### config.mk
export PLATFORM = ihp-sg13g2
export DESIGN_NAME = pipe_msg_serializer_flat
export DESIGN_NICKNAME = d
export VERILOG_FILES = /design/src/rtl/pipe_msg_pkg.sv /design/src/rtl/pipe_msg_serializer_if.sv /design/src/rtl/pipe_msg_hold.sv /design/src/rtl/pipe_msg_serializer.sv /design/src/flat_wrapper.sv
export SDC_FILE = /design/constraint.sdc
export NUM_CORES = 1
export LEC_CHECK = 0
export BUFFER_PORTS_ARGS = -buffer_cell sg13g2_buf_4
export CAP_MARGIN = 20
export CORE_MARGIN = 24
export CORE_UTILIZATION = 35
export DETAILED_ROUTE_END_ITERATION = 10
export REMOVE_ABC_BUFFERS = 1
export SLEW_MARGIN = 20
export SYNTH_ARGS = -nofsm -noshare
export SYNTH_HDL_FRONTEND = slang
export SYNTH_SLANG_ARGS = --single-unit
### constraint.sdc
create_clock -name clk -period 1.65 [get_ports clk]
set_input_delay 0.495 -clock clk [delete_from_list [all_inputs] [get_ports clk]]
set_output_delay 0.495 -clock clk [all_outputs]
set_load 0.05 [all_outputs]
### src/rtl/pipe_msg_pkg.sv
// Package: pipe_msg_pkg
// Purpose : Shared widths, beat-count helper, message struct and serializer
//           state type for the pipe message stages (M2P, P2M, serializer).
// Contents: DATA_W/HDR_W/PAYLOAD_W/MSG_W constants, nbeats_of() helper,
//           NBEATS/IDX_W derived constants, pipe_msg_t, ser_state_e.
package pipe_msg_pkg;

  localparam int DATA_W    = 32;
  localparam int HDR_W     = 16;
  localparam int PAYLOAD_W = 128;
  localparam int MSG_W     = HDR_W + PAYLOAD_W;

  // One header beat plus one beat per payload word.
  function automatic int nbeats_of(input int data_w, input int payload_w);
    return 1 + payload_w / data_w;
  endfunction

  localparam int NBEATS = nbeats_of(DATA_W, PAYLOAD_W);
  localparam int IDX_W  = $clog2(NBEATS);

  // Packed so that hdr lands in the top HDR_W bits of the MSG_W vector.
  typedef struct packed {
    logic [HDR_W-1:0]     hdr;
    logic [PAYLOAD_W-1:0] payload;
  } pipe_msg_t;

  typedef enum logic [1:0] {
    IDLE = 2'd0,
    HDR  = 2'd1,
    BODY = 2'd2
  } ser_state_e;

endpackage

### src/rtl/pipe_msg_serializer_if.sv
// Interface: pipe_msg_serializer_if
// Purpose  : Bundles the message-enqueue side and the beat side of the
//            serializer.
// Signals  : enq_ena/enq_v/enq_rdy - message offer, data, acceptance
//            beat_ena/beat_v/beat_last/beat_rdy - beat transfer handshake
//            msg_count - messages fully sent (8-bit, wraps)
// Modports : master (producer/consumer environment), slave (serializer)
interface pipe_msg_serializer_if;
  import pipe_msg_pkg::*;

  logic              enq_ena;
  pipe_msg_t         enq_v;
  logic              enq_rdy;
  logic              beat_ena;
  logic [DATA_W-1:0] beat_v;
  logic              beat_last;
  logic              beat_rdy;
  logic [7:0]        msg_count;

  modport master (
    output enq_ena, enq_v, beat_rdy,
    input  enq_rdy, beat_ena, beat_v, beat_last, msg_count
  );

  modport slave (
    input  enq_ena, enq_v, beat_rdy,
    output enq_rdy, beat_ena, beat_v, beat_last, msg_count
  );

endinterface

### src/rtl/pipe_msg_hold.sv
// Module : pipe_msg_hold
// Purpose: One-entry message register with a valid flag. Used as the
//          serializer's working register and, optionally, as its skid entry.
// Ports  : clk, rst (sync, active-high)
//          load  - capture din and set valid (wins over clear)
//          clear - drop valid
//          din/dout - message in/out, valid - entry occupied
module pipe_msg_hold
  import pipe_msg_pkg::*;
(
  input  logic      clk,
  input  logic      rst,
  input  logic      load,
  input  logic      clear,
  input  pipe_msg_t din,
  output pipe_msg_t dout,
  output logic      valid
);

  // Load has priority so a retiring entry can be refilled on the same edge.
  always_ff @(posedge clk) begin
    if (rst) begin
      dout  <= '0;
      valid <= 1'b0;
    end else if (load) begin
      dout  <= din;
      valid <= 1'b1;
    end else if (clear) begin
      valid <= 1'b0;
    end
  end

endmodule

### src/rtl/pipe_msg_serializer.sv
// Module : pipe_msg_serializer
// Purpose: Splits 144-bit pipe messages {hdr, payload} into 32-bit beats:
//          a length-tagged header beat {hdr, zeros, NBEATS} followed by the
//          payload words, most significant word first.
// Ports  : clk  - rising-edge clock
//          rst  - synchronous reset, active-high
//          bus  - pipe_msg_serializer_if.slave (enq handshake, beat
//                 handshake, msg_count)
// Config : define PIPE_MSG_SERIALIZER_SKID_EN to add a one-entry skid
//          register so back-to-back messages stream with no idle cycle.
module pipe_msg_serializer
  import pipe_msg_pkg::*;
(
  input logic                  clk,
  input logic                  rst,
  pipe_msg_serializer_if.slave bus
);

  ser_state_e           state;
  logic [IDX_W-1:0]     beat_idx;
  logic [7:0]           msg_count;
  pipe_msg_t            work_msg;
  pipe_msg_t            work_din;
  logic                 work_valid;
  logic                 work_load;
  logic                 live;
  logic                 xfer;
  logic                 last_xfer;
  logic                 accept;
  logic [DATA_W-1:0]    beat_data;
  logic [PAYLOAD_W-1:0] payload_shift;

  // Everything is forced quiet while reset is held, so a message cut off
  // by reset never leaks a beat.
  assign live      = !rst && work_valid && (state != IDLE);
  assign xfer      = live && bus.beat_rdy;
  assign last_xfer = xfer && (state == BODY) && (beat_idx == IDX_W'(NBEATS - 1));
  assign accept    = bus.enq_ena && bus.enq_rdy;

`ifdef PIPE_MSG_SERIALIZER_SKID_EN
  pipe_msg_t skid_msg;
  logic      skid_valid;
  logic      skid_load;
  logic      skid_clear;

  // A message arriving mid-drain is parked; on the last beat the parked
  // message (or one arriving on that very cycle) becomes the working one.
  assign bus.enq_rdy = !rst && !skid_valid;
  assign skid_load   = accept && (state != IDLE) && !last_xfer;
  assign skid_clear  = last_xfer && skid_valid;
  assign work_load   = (accept && ((state == IDLE) || last_xfer)) || skid_clear;
  assign work_din    = skid_valid ? skid_msg : bus.enq_v;

  pipe_msg_hold u_skid (
    .clk   (clk),
    .rst   (rst),
    .load  (skid_load),
    .clear (skid_clear),
    .din   (bus.enq_v),
    .dout  (skid_msg),
    .valid (skid_valid)
  );
`else
  assign bus.enq_rdy = !rst && (state == IDLE);
  assign work_load   = accept;
  assign work_din    = bus.enq_v;
`endif

  pipe_msg_hold u_work (
    .clk   (clk),
    .rst   (rst),
    .load  (work_load),
    .clear (last_xfer),
    .din   (work_din),
    .dout  (work_msg),
    .valid (work_valid)
  );

  // Sequencing: a capture restarts at the header beat; each transfer
  // advances one beat; the last body beat retires the message.
  always_ff @(posedge clk) begin
    if (rst) begin
      state     <= IDLE;
      beat_idx  <= '0;
      msg_count <= '0;
    end else begin
      if (work_load) begin
        state    <= HDR;
        beat_idx <= '0;
      end else if (xfer) begin
        if (state == HDR) begin
          state    <= BODY;
          beat_idx <= IDX_W'(1);
        end else if (last_xfer) begin
          state    <= IDLE;
          beat_idx <= '0;
        end else begin
          beat_idx <= beat_idx + 1'b1;
        end
      end
      if (last_xfer) begin
        msg_count <= msg_count + 8'd1;
      end
    end
  end

  // Beat data comes straight from registered state, so it stays stable
  // across stall cycles. Body beat k takes payload word k-1 from the top.
  always_comb begin
    beat_data     = '0;
    payload_shift = '0;
    if (live) begin
      if (state == HDR) begin
        beat_data = {work_msg.hdr, {(DATA_W - HDR_W - 8){1'b0}}, 8'(NBEATS)};
      end else begin
        payload_shift = work_msg.payload << (DATA_W * (int'(beat_idx) - 1));
        beat_data     = payload_shift[PAYLOAD_W-1 -: DATA_W];
      end
    end
  end

  assign bus.beat_ena  = xfer;
  assign bus.beat_v    = beat_data;
  assign bus.beat_last = live && (state == BODY) && (beat_idx == IDX_W'(NBEATS - 1));
  assign bus.msg_count = msg_count;

endmodule
### src/flat_wrapper.sv
// flat-port wrapper written by rule: the top's interface ports become plain ports
module pipe_msg_serializer_flat import pipe_msg_pkg::*;
  (clk, rst, bus_enq_ena, bus_enq_v, bus_beat_rdy, bus_enq_rdy, bus_beat_ena, bus_beat_v, bus_beat_last, bus_msg_count);
  pipe_msg_serializer_if bus_i ();
  input logic clk;
  input logic rst;
  input wire logic [$bits(bus_i.enq_ena)-1:0] bus_enq_ena;
  input wire logic [$bits(bus_i.enq_v)-1:0] bus_enq_v;
  input wire logic [$bits(bus_i.beat_rdy)-1:0] bus_beat_rdy;
  output wire logic [$bits(bus_i.enq_rdy)-1:0] bus_enq_rdy;
  output wire logic [$bits(bus_i.beat_ena)-1:0] bus_beat_ena;
  output wire logic [$bits(bus_i.beat_v)-1:0] bus_beat_v;
  output wire logic [$bits(bus_i.beat_last)-1:0] bus_beat_last;
  output wire logic [$bits(bus_i.msg_count)-1:0] bus_msg_count;
  assign bus_i.enq_ena = bus_enq_ena;
  assign bus_i.enq_v = bus_enq_v;
  assign bus_i.beat_rdy = bus_beat_rdy;
  assign bus_enq_rdy = bus_i.enq_rdy;
  assign bus_beat_ena = bus_i.beat_ena;
  assign bus_beat_v = bus_i.beat_v;
  assign bus_beat_last = bus_i.beat_last;
  assign bus_msg_count = bus_i.msg_count;
  pipe_msg_serializer u_core (.clk(clk), .rst(rst), .bus(bus_i));
endmodule
# Word-level counts from Yosys, hierarchy flattened
# Index checks and enable logic that the tools add are counted.
[totals] ff_bits=158 in_bits=148 output_inout_bits=43 wordCells=43
[op_classes] n_addsub=3 eq_ne=3 shifts=1 mux=10 n_reduce_logical=19
[ops] op="<< shifter 128 x 32 -> 128 bit" count=1
[ops] op="2-to-1 mux 32 bit" count=2
[ops] op="logical AND 1 bit" count=9
[ops] op="adder 8 x 1 -> 8 bit (second input constant)" count=1
[ops] op="nonzero test 2 bit" count=4
[ops] op="2-to-1 mux 3 bit" count=2
[ops] op="2-to-1 mux 1 bit" count=4
[ops] op="2-to-1 mux 2 bit" count=2
[ops] op="AND reduction 2 bit" count=2
[ops] op="subtractor 3 x 1 -> 4 bit (second input constant)" count=1
[ops] op="adder 3 x 1 -> 3 bit (second input constant)" count=1
[ops] op="== test 3 bit (second input constant)" count=1
[ops] op="nonzero test 3 bit" count=1
[ops] op="== test 2 x 1 -> 1 bit (second input constant)" count=1
[ops] op="== test 2 bit (second input constant)" count=1
[ops] op="logical NOT 2 bit" count=1
[ops] op="OR reduction 2 bit" count=1
[ops] op="logical NOT 1 bit" count=1

# Depth between registers and ports, before layout
[depth] depth_word=10 depth_mapped=8 mapped_depth_nobuf=4

# Modules after synthesis
# Synthesis repeated with hierarchy kept, for this count alone.
[unflattened] hier_cells=909 area_unflattened_um2=15614.7
[modules_own_cells] module="pipe_msg_hold" instances=1 cells_each=629 area_per_inst_um2=12151.0 seq_area_each_um2=7103.4
[modules_own_cells] module="pipe_msg_serializer" instances=1 cells_each=280 area_per_inst_um2=3463.7 seq_area_each_um2=636.9

# Worst setup path after synthesis
# OpenSTA, ideal clock, no wires.
[synth_timing] path_kind="input to output" start="input port rst" end="output port bus_beat_v[1]" arrival_ps=1550 required_time_ps=1155 setup_slack_ps=-395 cell_stages=7 path_buffers=4 path_cell_list="buf_4 nand3b_1 buf_1 a21o_1 buf_1 buf_4 nor3_1"
[synth_between] elab_chain_cells=4
[synth_rtl] element="from (decl)" line_no="flat_wrapper.sv:6" rtl="input logic rst;"
[synth_rtl] element="logical NOT 1 bit" line_no="pipe_msg_serializer.sv:35" rtl="assign live = !rst && work_valid && (state != IDLE);"
[synth_rtl] element="logical AND 1 bit (2 in a row)" line_no="pipe_msg_serializer.sv:35"
[synth_rtl] element="2-to-1 mux 32 bit" line_no="pipe_msg_serializer.sv:112" rtl="if (live) begin"
[synth_rtl] element="to (decl)" line_no="flat_wrapper.sv:12" rtl="output wire logic [$bits(bus_i.beat_v)-1:0] bus_beat_v;"
# Every way passes these cells.

# Final worst setup path
[layout_timing] start="register u_core.beat_idx[2]" end="output port bus_beat_v[19]"
[layout_between] elab_chain_cells=4
[layout_rtl] element="from (decl)" line_no="pipe_msg_serializer.sv:20" rtl="logic [IDX_W-1:0] beat_idx;"
[layout_rtl] element="from (signal assigned)" line_no="pipe_msg_serializer.sv:98" rtl="beat_idx <= beat_idx + 1'b1;"
[layout_rtl] element="subtractor 3 x 1 -> 4 bit" line_no="pipe_msg_serializer.sv:116" rtl="payload_shift = work_msg.payload << (DATA_W * (int'(beat_idx) - 1));"
[layout_rtl] element="<< shifter 128 x 32 -> 128 bit" line_no="pipe_msg_serializer.sv:116"
[layout_rtl] element="2-to-1 mux 32 bit" line_no="pipe_msg_serializer.sv:113" rtl="if (state == HDR) begin"
[layout_rtl] element="2-to-1 mux 32 bit" line_no="pipe_msg_serializer.sv:112"
# Every way passes these cells.

==> results.sh <==
export IMPL_cp_max_fo=7
export IMPL_synth_avg_cell_area_sq_um=17.9
export IMPL_skew_ps=5.58
export IMPL_worstSetupPathType="reg2out"
export IMPL_cp_data_arrival_time_ps=1400
export IMPL_post_place_ws_ps=-253
export IMPL_hold_violations=0
export IMPL_fin_cells=1239
export IMPL_cp_required_ps=1150
export IMPL_maxCapViolations=0
export IMPL_ys_ff_latch=158
export IMPL_setup_viol=32
export IMPL_fin_area_sq_mm=0.0203
export IMPL_clockPowerShare_pct=40.2
export IMPL_cp_end_kind="primary output"
export IMPL_nNetsFinal=1387
export IMPL_cts_tree="done"
export IMPL_place_hpwl_mm=26.6
export IMPL_power_leakage_uw=1.28
export IMPL_peakVddDrop_mv=13.0
export IMPL_synth_top_cell_by_area="dfrbpq_1"
export IMPL_switching_share_pct=16.3
export IMPL_wl_metal2_mm=18.1
export IMPL_num_vias=6696
export IMPL_core_sq_mm=0.0381
export IMPL_power_switching_uw=1700
export IMPL_clk_latency_ps=370
export IMPL_dr_first_iter_drc_count=279
export IMPL_drt_total_wl_mm=33.8
export IMPL_worst_path_buf_inv=3
export IMPL_layout_setup_ws_ps=-250
export IMPL_die_h_um=246
export IMPL_rsz0062_at_grt="yes"
export IMPL_synthFlopType="dfrbpq_1"
export IMPL_tightest_slew_ps=351
export IMPL_cts_max_level=5
export IMPL_powerDensity_mw_per_mm2=512
export IMPL_grt_pass1_wl_mm=51.0
export IMPL_grt_overflow_total=0
export IMPL_drc=0
export IMPL_slew_headroom_pct=86.0
export IMPL_multi_input_area_sq_mm=0.00437
export IMPL_die_w_um=246
export IMPL_p_int_uw=8720
export IMPL_pwr_share_comb_pct=6.3
export IMPL_ys_seq_area_share_pct=56.5
export IMPL_violations="fanout limit, setup timing"
export IMPL_max_stage_delay_ps=200
export IMPL_drv_fanout=1
export IMPL_dieArea_sq_mm=0.0605
export IMPL_nFillCells=2098
export IMPL_path_delay_family="buffers and inverters"
export IMPL_synth_top_area_share_pct=56.5
export IMPL_path_cells="nor2b_2 -> buf_8 -> buf_1 -> a221oi_1 -> a21o_1 -> o21ai_1 -> buf_4"
export IMPL_io_buffer_count=190
export IMPL_slew_violations=0
export IMPL_grt_pass1_vias=7068
export IMPL_num_rows=51
export IMPL_period_minus_slack_ps=1900
export IMPL_firstDrtPassIters=4
export IMPL_syn_area_sq_mm=0.0137
export IMPL_start_util_pct=36.0
export IMPL_clockBufferDepth=3
export IMPL_grt_max_degree=17
export IMPL_ys_types=33
export IMPL_vias_per_cell=5.40
export IMPL_seq_power_share_pct=53.5
export IMPL_cp_slowest_cell="dfrbpq_2"
export IMPL_drive_gt1_share_pct=28.3
export IMPL_cp_start_kind="flop"
export IMPL_hold_path_class="reg2reg"
export IMPL_placed_area_sq_mm=0.0179
export IMPL_seqCellArea_sq_mm=0.00775
export IMPL_gp_congestion=0.551
export IMPL_cts_hold_buffers=0
export IMPL_num_tap_cells=0
export IMPL_diodes=0
export IMPL_ys_warn_count=1
export IMPL_post_place_cells=1170
export IMPL_wl_metal3_mm=15.2
export IMPL_period_share_pct=115
export IMPL_wl_metal4_um=480
export IMPL_syn_inst=766
export IMPL_timing_fmax_mhz=526
export IMPL_wire_per_inst_um=27.3
export IMPL_outcome="finished with violations"
export IMPL_numCtsBuffers=49
export IMPL_ios=191
export IMPL_grt_usage_pct=7.37
export IMPL_areaGrowthSynthToFinish_pct=48.3
export IMPL_grt_antenna_before_repair=0
export IMPL_synthTopCellsByArea="dfrbpq_1 56%, a22oi_1 11%, inv_1 6.0%"
export IMPL_ant_nets=0
export IMPL_numClockSinks=158
export IMPL_clkSlewWorstSetupHoldPaths_ps=30
export IMPL_cts_root_buf="buf_8"
[kinds of logic (layout without fill, tap and decap cells)]
group                     after synthesis  count (layout)  synth area share, %
other                                   1             158               0.0530
buffers and inverters                 217             533                 12.9
muxes                                  15              15                 1.99
and+or+nand+nor                       118             118                 7.76
AOI/OAI and AO/OA                     254             254                 20.5
xor gates and xnor gates                3               3                0.318
DFF                                   158             158                 56.5
[per-stage QoR]
step	hold WS [ps]	utilization, %	power (uW)	TNS [ps]
2_1_floorplan	276	-	5870	-330990
3_3_place_gp	286	47.1	6230	-6070
3_5_place_dp	289	47.1	6240	-6350
4_1_cts	282	52.5	10500	-8000
5_1_grt	276	53.3	10800	-9890
6_report	296	53.3	10400	-6360
[worst paths after layout]
check,slack (ps),startpoint,cells after the start,to
setup / recovery,-250,u_core.beat_idx[2],7,bus_beat_v[19]
setup reg to reg,300,u_core.state[0],8,u_core.u_work.dout[102]
hold / removal,300,u_core.u_work.dout[122],2,u_core.u_work.dout[122]
hold reg to reg,300,u_core.u_work.dout[122],2,u_core.u_work.dout[122]
[cells in the final DEF, fill, tap and decap left out, drive strengths merged]
master,synthesis,routed
a221oi,31,31
and3,1,1
and2,3,3
tiehi,1,158
nor2,22,22
a21oi,28,28
a21o,20,20
buf,66,380
or4,1,1
nor4,1,1
nand2b,6,6
a22oi,145,145
mux2,15,15
or2,4,4
nand3b,4,4
dfrbpq,158,158
nand3,4,4
inv,151,153
nand4,3,3
nor3,22,22
or3,5,5
xnor2,3,3
nor2b,21,21
nand2,21,21
o21ai,30,30
[worst min-delay path: stages, from the launching register on]
cell and delay [ps]:
dfrbpq_1 170, a22oi_1 60, inv_1 30
[synth_stat cells, types with 2 or more instances]
cell type / instances
buf_1: 13
nand4_1: 3
nor2_1: 20
nor2_2: 2
buf_8: 18
buf_4: 14
buf_2: 20
nor3_1: 21
a22oi_1: 145
inv_1: 151
nand3_1: 4
mux2_1: 15
nand2b_1: 6
dfrbpq_1: 158
a21o_1: 20
and2_1: 3
nand2_1: 20
nor2b_1: 20
or3_1: 5
nand3b_1: 4
a21oi_1: 28
o21ai_1: 30
xnor2_1: 3
or2_1: 4
a221oi_1: 31
[what timing repair did]
action | CTS | global route
resized for setup | 72 | 32
pin swaps | 35 | 25
setup endpoints to repair | 34 | 35
cloned | 0 | 0
setup buffers | 7 | 28
[metal layers]
layer / vias to the layer above / part of all wire, % / global-route usage [%]
Metal1: 3587 / - / -
Metal2: 3009 / 54 / 18.1
Metal3: 100 / 45 / 12.0
Metal4: 0 / 1.4 / 0
Metal5: - / 0 / 0
[area by class of cell]
class                      instances  share of cell area [%]
clock buffer                      49                    7.40
multi-input combinational        390                    21.5
tie                              158                    5.64
clock inverter                     2                  0.0536
sequential                       158                    38.1
timing repair buffer             331                    23.2
inverter                         151                    4.05
[state kept, by name, summed over array words and instances (netlist names)]
register and flops:
u_core.u_work.valid 1, u_core.beat_idx 3, u_core.state 2, u_core.u_work.dout 144, u_core.bus.msg_count 8
[power groups by stage]
stage               sequential, uW  clock (uW)  combinational, uW
floorplan                     5580           0                294
global placement              5600           0                623
detailed placement            5610           0                633
CTS                           5570        4250                640
global route                  5580        4440                729
finish                        5570        4190                657
Power figures use the tool's default switching activity.
